==> src/rtl/mips_pkg.sv <==
// Shared MIPS control definitions: opcode/funct constants, FSM states and
// datapath mux/ALU select encodings used by the multicycle controller.
package mips_pkg;

  localparam logic [5:0] OP_RTYPE = 6'b000000;
  localparam logic [5:0] OP_LW    = 6'b100011;
  localparam logic [5:0] OP_SW    = 6'b101011;
  localparam logic [5:0] OP_BEQ   = 6'b000100;
  localparam logic [5:0] OP_ADDI  = 6'b001000;
  localparam logic [5:0] OP_ORI   = 6'b001101;
  localparam logic [5:0] OP_LUI   = 6'b001111;
  localparam logic [5:0] OP_J     = 6'b000010;
  localparam logic [5:0] OP_JAL   = 6'b000011;
  localparam logic [5:0] FN_JR    = 6'b001000;

  typedef enum logic [3:0] {
    S_FETCH  = 4'd0,
    S_DECODE = 4'd1,
    S_MEMADR = 4'd2,
    S_MEMRD  = 4'd3,
    S_MEMWB  = 4'd4,
    S_MEMWR  = 4'd5,
    S_EXEC   = 4'd6,
    S_ALUWB  = 4'd7,
    S_BRANCH = 4'd8,
    S_IEXEC  = 4'd9,
    S_IWB    = 4'd10,
    S_JUMP   = 4'd11,
    S_JR     = 4'd12,
    S_TRAP   = 4'd13
  } state_t;

  typedef enum logic [1:0] {
    ALU_ADD   = 2'b00,
    ALU_SUB   = 2'b01,
    ALU_FUNCT = 2'b10,
    ALU_LOGIC = 2'b11
  } alu_op_t;

  typedef enum logic [1:0] {
    PC_ALU    = 2'b00,
    PC_ALUOUT = 2'b01,
    PC_JUMP   = 2'b10,
    PC_REGA   = 2'b11
  } pc_src_t;

  typedef enum logic [1:0] {
    SRCB_REGB   = 2'b00,
    SRCB_FOUR   = 2'b01,
    SRCB_IMM    = 2'b10,
    SRCB_IMM_SH = 2'b11
  } src_b_t;

  typedef enum logic [1:0] {
    DST_RT  = 2'b00,
    DST_RD  = 2'b01,
    DST_R31 = 2'b10
  } reg_dst_t;

endpackage

==> src/rtl/mc_stall_timer.sv <==
// Memory stall counter with optional timeout for the multicycle controller.
module mc_stall_timer #(
  parameter int unsigned STALL_LIMIT = 0,
  parameter int unsigned CNT_W       = 8
) (
  input  logic clk,
  input  logic rst_n,
  input  logic clr,
  input  logic inc,
  output logic timeout
);

  localparam int unsigned LIM_M1_I = (STALL_LIMIT == 0) ? 0 : STALL_LIMIT - 1;
  localparam logic [CNT_W-1:0] LIM_M1 = CNT_W'(LIM_M1_I);

  logic [CNT_W-1:0] cnt_q, cnt_d;

  // Next count: clear on state change, otherwise count stalled cycles
  always_comb begin
    cnt_d = cnt_q;
    if (clr)
      cnt_d = '0;
    else if (inc)
      cnt_d = cnt_q + CNT_W'(1);
  end

  // Timeout fires in the stalled cycle that brings the count to the limit
  always_comb begin
    timeout = (STALL_LIMIT != 0) && inc && (cnt_q == LIM_M1);
  end

  // Counter register
  always_ff @(posedge clk or negedge rst_n) begin
    if (!rst_n)
      cnt_q <= '0;
    else
      cnt_q <= cnt_d;
  end

endmodule

==> src/rtl/multicycle_ctrl.sv <==
// Multicycle MIPS control FSM: sequences the shared datapath through
// fetch/decode/execute/memory/writeback with a mem_req/mem_ready handshake.
module multicycle_ctrl
  import mips_pkg::*;
#(
  parameter int unsigned STALL_LIMIT = 0,
  parameter int unsigned CNT_W       = 8
) (
  input  logic       clk,
  input  logic       rst_n,
  input  logic [5:0] operation,
  input  logic [5:0] function_number,
  input  logic       zero,
  input  logic       mem_ready,
  output logic       mem_req,
  output logic       mem_write,
  output logic       iord,
  output logic       ir_write,
  output logic       pc_en,
  output logic [1:0] pc_src,
  output logic       alu_src_a,
  output logic [1:0] alu_src_b,
  output logic [1:0] alu_operation,
  output logic       noExt,
  output logic [1:0] reg_dst,
  output logic       memtoreg,
  output logic       jal,
  output logic       reg_write,
  output logic       illegal_op,
  output logic       bus_err,
  output logic [3:0] state_o
);

  state_t state_q, state_d;
  logic   illegal_q, illegal_d;
  logic   bus_err_q, bus_err_d;
  logic   mem_req_c, mem_write_c, ir_write_c, pc_en_c, reg_write_c;
  logic   timeout;

  mc_stall_timer #(
    .STALL_LIMIT(STALL_LIMIT),
    .CNT_W      (CNT_W)
  ) u_stall_timer (
    .clk    (clk),
    .rst_n  (rst_n),
    .clr    (state_d != state_q),
    .inc    (mem_req_c & ~mem_ready),
    .timeout(timeout)
  );

  // Next-state and sticky error flag logic
  always_comb begin
    state_d   = state_q;
    illegal_d = illegal_q;
    bus_err_d = bus_err_q;
    case (state_q)
      S_FETCH: begin
        if (mem_ready) state_d = S_DECODE;
        else if (timeout) begin
          state_d   = S_TRAP;
          bus_err_d = 1'b1;
        end
      end
      S_DECODE: begin
        case (operation)
          OP_RTYPE:               state_d = (function_number == FN_JR) ? S_JR : S_EXEC;
          OP_LW, OP_SW:           state_d = S_MEMADR;
          OP_BEQ:                 state_d = S_BRANCH;
          OP_ADDI, OP_ORI, OP_LUI: state_d = S_IEXEC;
          OP_J, OP_JAL:           state_d = S_JUMP;
          default: begin
            state_d   = S_TRAP;
            illegal_d = 1'b1;
          end
        endcase
      end
      S_MEMADR: state_d = (operation == OP_LW) ? S_MEMRD : S_MEMWR;
      S_MEMRD, S_MEMWR: begin
        if (mem_ready) state_d = (state_q == S_MEMRD) ? S_MEMWB : S_FETCH;
        else if (timeout) begin
          state_d   = S_TRAP;
          bus_err_d = 1'b1;
        end
      end
      S_EXEC:  state_d = S_ALUWB;
      S_IEXEC: state_d = S_IWB;
      S_MEMWB, S_ALUWB, S_BRANCH, S_IWB, S_JUMP, S_JR: state_d = S_FETCH;
      S_TRAP:  state_d = S_TRAP;
      default: state_d = S_TRAP;
    endcase
  end

  // Moore output decode; ir_write/pc_en additionally follow mem_ready/zero
  always_comb begin
    mem_req_c     = 1'b0;
    mem_write_c   = 1'b0;
    ir_write_c    = 1'b0;
    pc_en_c       = 1'b0;
    reg_write_c   = 1'b0;
    iord          = 1'b0;
    pc_src        = PC_ALU;
    alu_src_a     = 1'b0;
    alu_src_b     = SRCB_REGB;
    alu_operation = ALU_ADD;
    noExt         = 1'b0;
    reg_dst       = DST_RT;
    memtoreg      = 1'b0;
    jal           = 1'b0;
    case (state_q)
      S_FETCH: begin
        mem_req_c  = 1'b1;
        alu_src_b  = SRCB_FOUR;
        ir_write_c = mem_ready;
        pc_en_c    = mem_ready;
      end
      S_DECODE: alu_src_b = SRCB_IMM_SH;
      S_MEMADR: begin
        alu_src_a = 1'b1;
        alu_src_b = SRCB_IMM;
      end
      S_MEMRD: begin
        mem_req_c = 1'b1;
        iord      = 1'b1;
      end
      S_MEMWB: begin
        reg_write_c = 1'b1;
        memtoreg    = 1'b1;
      end
      S_MEMWR: begin
        mem_req_c   = 1'b1;
        mem_write_c = 1'b1;
        iord        = 1'b1;
      end
      S_EXEC: begin
        alu_src_a     = 1'b1;
        alu_operation = ALU_FUNCT;
      end
      S_ALUWB: begin
        reg_write_c = 1'b1;
        reg_dst     = DST_RD;
      end
      S_BRANCH: begin
        alu_src_a     = 1'b1;
        alu_operation = ALU_SUB;
        pc_src        = PC_ALUOUT;
        pc_en_c       = zero;
      end
      S_IEXEC: begin
        alu_src_a     = 1'b1;
        alu_src_b     = SRCB_IMM;
        alu_operation = (operation == OP_ADDI) ? ALU_ADD : ALU_LOGIC;
        noExt         = (operation == OP_ORI);
      end
      S_IWB: reg_write_c = 1'b1;
      S_JUMP: begin
        pc_src  = PC_JUMP;
        pc_en_c = 1'b1;
        if (operation == OP_JAL) begin
          reg_write_c = 1'b1;
          reg_dst     = DST_R31;
          jal         = 1'b1;
        end
      end
      S_JR: begin
        pc_src  = PC_REGA;
        pc_en_c = 1'b1;
      end
      default: ;
    endcase
  end

  // Enables are gated by rst_n so a reset mid-access drops them immediately
  always_comb begin
    mem_req    = rst_n & mem_req_c;
    mem_write  = rst_n & mem_write_c;
    ir_write   = rst_n & ir_write_c;
    pc_en      = rst_n & pc_en_c;
    reg_write  = rst_n & reg_write_c;
    illegal_op = illegal_q;
    bus_err    = bus_err_q;
    state_o    = state_q;
  end

  // State and sticky flag registers
  always_ff @(posedge clk or negedge rst_n) begin
    if (!rst_n) begin
      state_q   <= S_FETCH;
      illegal_q <= 1'b0;
      bus_err_q <= 1'b0;
    end else begin
      state_q   <= state_d;
      illegal_q <= illegal_d;
      bus_err_q <= bus_err_d;
    end
  end

endmodule

==> config.mk <==
export PLATFORM = asap7
export DESIGN_NAME = multicycle_ctrl
export DESIGN_NICKNAME = d
export VERILOG_FILES = /design/src/rtl/mips_pkg.sv /design/src/rtl/mc_stall_timer.sv /design/src/rtl/multicycle_ctrl.sv
export SDC_FILE = /design/constraint.sdc
export NUM_CORES = 1
export LEC_CHECK = 0
export BUFFER_PORTS_ARGS = -buffer_cell BUFx2_ASAP7_75t_R
export CAP_MARGIN = 20
export CORE_MARGIN = 1
export CORE_UTILIZATION = 48
export CORNER = BC
export CTS_CLUSTER_DIAMETER = 15
export DETAILED_ROUTE_END_ITERATION = 6
export PLACE_DENSITY_LB_ADDON = 0.3
export SYNTH_ARGS = -nofsm -noshare
export SYNTH_HDL_FRONTEND = slang
export SYNTH_SLANG_ARGS = --single-unit
==> constraint.sdc <==
# times in ps, capacitances in fF
create_clock -name clk -period 215 [get_ports clk]
set_input_delay 21.5 -clock clk [delete_from_list [all_inputs] [get_ports clk]]
set_output_delay 21.5 -clock clk [all_outputs]
set_load 1 [all_outputs]
== Yosys cells after proc, flatten, opt, wreduce, memory -nomap -nowiden ==
Cells that the tools add are included.

* Equality and inequality tests: 23
* Mux-type cells: 24
* Bitwise gates (word level): 6
* Reduce and logical (&&, ||, !) cells: 15

{| class="wikitable"
|+ Operators with widths
! operator !! number
|-
| $pmux W4 S7 || 1
|-
| $eq A6 B4 Y1 const B || 4
|-
| $eq A4 B4 Y1 const B || 5
|-
| $pmux W4 S5 || 1
|-
| $pmux W2 S3 || 3
|-
| $eq A4 B3 Y1 const B || 4
|-
| $eq A6 B2 Y1 const B || 2
|-
| $eq A6 B6 Y1 const B || 2
|-
| $mux W4 || 3
|-
| $reduce_or A2 Y1 || 5
|-
| $mux W1 || 9
|-
| $reduce_or A3 Y1 || 3
|-
| $reduce_or A9 Y1 || 1
|-
| $eq A4 B2 Y1 const B || 2
|-
| $eq A6 B3 Y1 const B || 1
|-
| $logic_not A6 Y1 || 1
|-
| $mux W3 || 2
|-
| $reduce_or A6 Y1 || 1
|-
| $and A1 B1 Y1 || 5
|-
| $eq A4 B1 Y1 const B || 1
|-
| $logic_not A4 Y1 || 1
|-
| $mux W2 || 2
|-
| $pmux W2 S2 || 1
|-
| $reduce_and A2 Y1 || 2
|-
| 6 further kinds || 6
|}

* Flip-flop bits (word level): 5
* Input bits: 16
* Output and inout port bits: 24

== Logic depth before layout (Yosys ltp) ==
* Depth in word-level cells: 4
* Mapped depth: 6
* Mapped depth without buffers: 5

== Modules after synthesis ==
Synthesis repeated with hierarchy kept, for this count alone.

* Cells, all modules: 127
* Area, all modules: 13.107 um^2

{| class="wikitable"
|+ Modules (own cells, without submodules)
! module !! instances !! cells each !! area each (um^2) !! seq. area each (um^2)
|-
| multicycle_ctrl || 1 || 125 || 12.991 || 2.274
|-
| mc_stall_timer || 1 || 2 || 0.117 || 0.000
|}

== Least setup slack after synthesis ==
OpenSTA, ideal clock, no wires.

* Path kind: reg-to-reg
* Start point: reg state_q[0] (netlist: state_o[0])
* End point: reg state_q[0] (netlist: state_o[0])
* Setup time: 14.6 ps
* Arrival: 154.2 ps
* Required time: 200.4 ps
* Path slack: 46.2 ps
* Cell stages (with the launch flop): 6
* Path buffers: 1
* Clock period less this slack: 168.8 ps
* Cell sequence: DFFASRHQNx1 > BUFx3 > OR4x1 > NOR2x1 > AO32x1 > OA21x2

* Longest elaborated chain between the ends: 4
* Elaborated cells on any way between the ends: 19
* Those cells by class: eq/ne: 14; mux: 1; reduce/logical: 4

{| class="wikitable"
|+ Ends and longest elaborated chain
! what !! line !! RTL
|-
| from (decl) || multicycle_ctrl.sv:34 || <nowiki>state_t state_q, state_d;</nowiki>
|-
| from (signal assigned) || multicycle_ctrl.sv:191 || <nowiki>state_q <= state_d;</nowiki>
|-
| branches (longest 4 deep; another with $pmux W4 S7) || - ||
|}

Parallel ways; which one is timed is not known.
A chain may end at the register's enable or synchronous reset.

== Worst setup path in the final report ==
* Start point: reg state_q[1] (netlist: state_o[1])
* End point: out mem_req

* Longest elaborated chain between the ends: 4
* Elaborated cells on any way between the ends: 6
* Those cells by class: eq/ne: 2; mux: 1; bitwise: 1; reduce/logical: 2

{| class="wikitable"
|+ Ends and longest elaborated chain
! what !! line !! RTL
|-
| $eq A4 B2 Y1, or another cell as far along || multicycle_ctrl.sv:109 || <nowiki>case (state_q)</nowiki>
|-
| $reduce_or A3 Y1 (no source line) (*) || - ||
|-
| $mux W1 (*) || multicycle_ctrl.sv:109 ||
|-
| $and A1 B1 Y1 (*) || multicycle_ctrl.sv:174 || <nowiki>mem_req = rst_n & mem_req_c;</nowiki>
|-
| to (decl) || multicycle_ctrl.sv:15 || <nowiki>output logic mem_req,</nowiki>
|}

Mark *: on every way between the ends. The rest lies on a longest branch, timed or not.

==> results.py <==
metrics = {
    "run_status": {
        "status": "completed",
    },
    "setup_path": {
        "cp_slowest_stage_delay_ps": 61,
        "worstSetupPathType": "reg2out",
        "crit_required_ps": 194,
        "crit_arrival_ps": 189,
        "crit_chain": "BUFx3 -> XOR2x2 -> AND3x2 -> OA21x2 -> BUFx2",
        "end_kind": "output pin",
        "cp_max_fo": 8,
        "critical_path.top_delay_family": "flip-flops",
        "crit_slowest_cell": "DFFASRHQNx1",
        "start_kind": "flip-flop",
        "crit_buf_inv": 2,
        "rrSetupSlack_ps": 31,
    },
    "route": {
        "ant_nets": 0,
        "vias": 1176,
        "remaining_drc_errors": 0,
        "avgRoutedWirePerCell_um": 1.557,
        "firstDrtPassIters": 2,
        "avgViaCountPerCell": 6.357,
        "wl_um": 288,
        "dr.first_iter.drc_count": 20,
    },
    "sta": {
        "tightest_slew_ps": 53.01,
        "maxSlewViolCount": 0,
        "period_share_pct": 98.05,
        "rsz0062_at_grt": "false",
        "hold_violations": 0,
        "period_needed_ps": 210.8,
        "fin_tns_setup_ps": 0,
        "worst_slew_margin_rel_pct": 83.43,
        "finalClockSkew_ps": 1.269,
        "setup_ws_ps": 4.186,
        "setup_violations": 0,
        "whs_ps": 6.195,
        "clock.fmax_ghz": 4.744,
    },
    "synthesis": {
        "synth_cell_types": 34,
        "syn_area_um2": 11.02,
        "yosys.cell_count.top_type": "INVx1",
        "ys.flop_type": "DFFASRHQNx1",
        "async_reset_ff_share_pct": 100.0,
        "synth.area.top_cells": "DFFASRHQNx1 (17%), AO21x1 (7.1%), AND3x1 (6.3%)",
        "synth_cells": 104,
        "ys_warn_count": 1,
        "synth_common_cells": "INVx1 (11), AO21x1 (9), AND3x1 (8)",
        "synth_top_cell_by_area": "DFFASRHQNx1",
        "ys_seq_area_share_pct": 17.20,
        "synth_seq_cells": 5,
        "synth_top_area_share_pct": 17.20,
        "avgSynthCellArea_um2": 0.1060,
    },
    "floorplan": {
        "die_w_um": 6.792,
        "die-area_um2": 46.13,
        "initial_core_util_pct": 50.53,
        "fp.coreArea_um2": 21.81,
        "fp.dieH_um": 6.792,
        "rows": 17,
        "io_pins": 40,
    },
    "power": {
        "p_leak_nw": 9.200,
        "p_total_mw": 0.5535,
        "vdd_drop_max_mv": 12.28,
        "powerDensity_nw_per_um2": 36330,
    },
    "grt": {
        "grt_usage_pct": 7.678,
        "grt_pass1_vias": 1118,
        "overflow": 0,
        "grt_pass1_wl_um": 458,
        "grt_max_degree": 12,
    },
    "layout": {
        "drive_above_1_share_pct": 49.67,
        "nets": 168,
        "diodes": 0,
        "area_growth_pct": 38.23,
    },
    "cts": {
        "clkTransAtPathRegs_ps": 9,
        "cts_tree": "done",
        "cts-htree-levels": 1,
        "clock-sinks": 5,
        "cts_buffers": 3,
        "root_buffer": "BUFx2",
        "clk_path_buf_depth": 2,
        "clk_latency_ps": 26,
    },
    "min_path": {
        "hold_class": "in2async",
    },
    "placed_design": {
        "dpl.hpwl_um": 231.9,
        "io_buffers": 38,
        "gp_congestion": 0.5016,
        "pre_cts_ws_ps": 33.43,
    },
    "flow_run": {
        "drv_cap": 0,
    },
}
==> flip-flops by register name, summed over array words and instances (netlist names) <==
name / cells
illegal_op: 1
state_o: 4
==> metrics by stage <==
step                      std cells  utilization, %  instance area (µm²)
after floorplan                 108               -                11.20
after global placement          178           67.38                14.70
after detailed placement        178           67.38                14.70
after CTS                       183           69.05                15.06
after global routing            185           69.85                15.24
final                           185           69.85                15.24
==> worst paths after layout <==
path / startpoint / endpoint / cells after the start
setup reg to reg: state_o[1]$_DFFE_PN0P_ / state_o[2]$_DFFE_PN0P_ / 5
hold / removal: rst_n / state_o[1]$_DFFE_PN0P_ / 2
max in group asynchronous: rst_n / state_o[0]$_DFFE_PN0P_ / 2
setup / recovery: state_o[1]$_DFFE_PN0P_ / mem_req / 5
hold reg to reg: illegal_op$_DFFE_PN0P_ / illegal_op$_DFFE_PN0P_ / 1
min in group clk: operation[2] / illegal_op$_DFFE_PN0P_ / 3
==> cell usage in the layout, fill, tap and decap left out, drive strengths merged, types with 2 or more instances in the layout <==
cell and instances:
OA211 3, OA21 5, BUF 50, AO32 3, AOI22 2, OR3 7
DFFASRHQN 5, AND4 4, NAND2 4, AND3 10, NOR2 5, AO21 9
INV 15, AND2 7, OR4 4, TIEHI 5, OR2 2
==> metal layers <==
metal  part of all wire, %  GRT usage (%)  wire length, µm  vias to the layer above
M4                      14          3.432               41                       18
M7                       0              0                0                        -
M6                       0              0                0                        0
M5                     4.9          1.854               14                        0
M2                      31          15.74               89                      600
M3                      49          16.22              142                      105
M1                       -              -                -                      453
==> logic make-up after synthesis <==
family	after synthesis	synth area share, %
compound gates	26	25.40
xor+xnor	2	3.042
buf+inv	22	13.10
flops	5	17.20
other cells	2	0.7937
simple gates	47	40.48
==> area by class of cell <==
type                    count  area (µm²)
flip-flops and latches      5       1.895
fillers                   142       6.576
tie cells                   6      0.2624
multi-input cells          75       7.596
clock buffers               4      0.2916
inverters                  15      0.7436
well taps                  34      0.9914
repair buffers             46       3.455
==> where the power goes <==
part / switching, mW / leakage (nW) / internal [mW] / total [mW]
combinational: 0.205 / 8.44 / 0.230 / 0.435
sequential: 0.0259 / 0.586 / 0.0544 / 0.0803
clock: 0.0141 / 0.174 / 0.0243 / 0.0384
==> timing repair <==
action,CTS,global route
hold endpoints to repair,5,0
hold buffers,1,0
endpoints found under the setup margin,0,1
setup buffers,0,2
gates resized for setup,0,0
No activity file was read; power rests on OpenSTA's default activity.
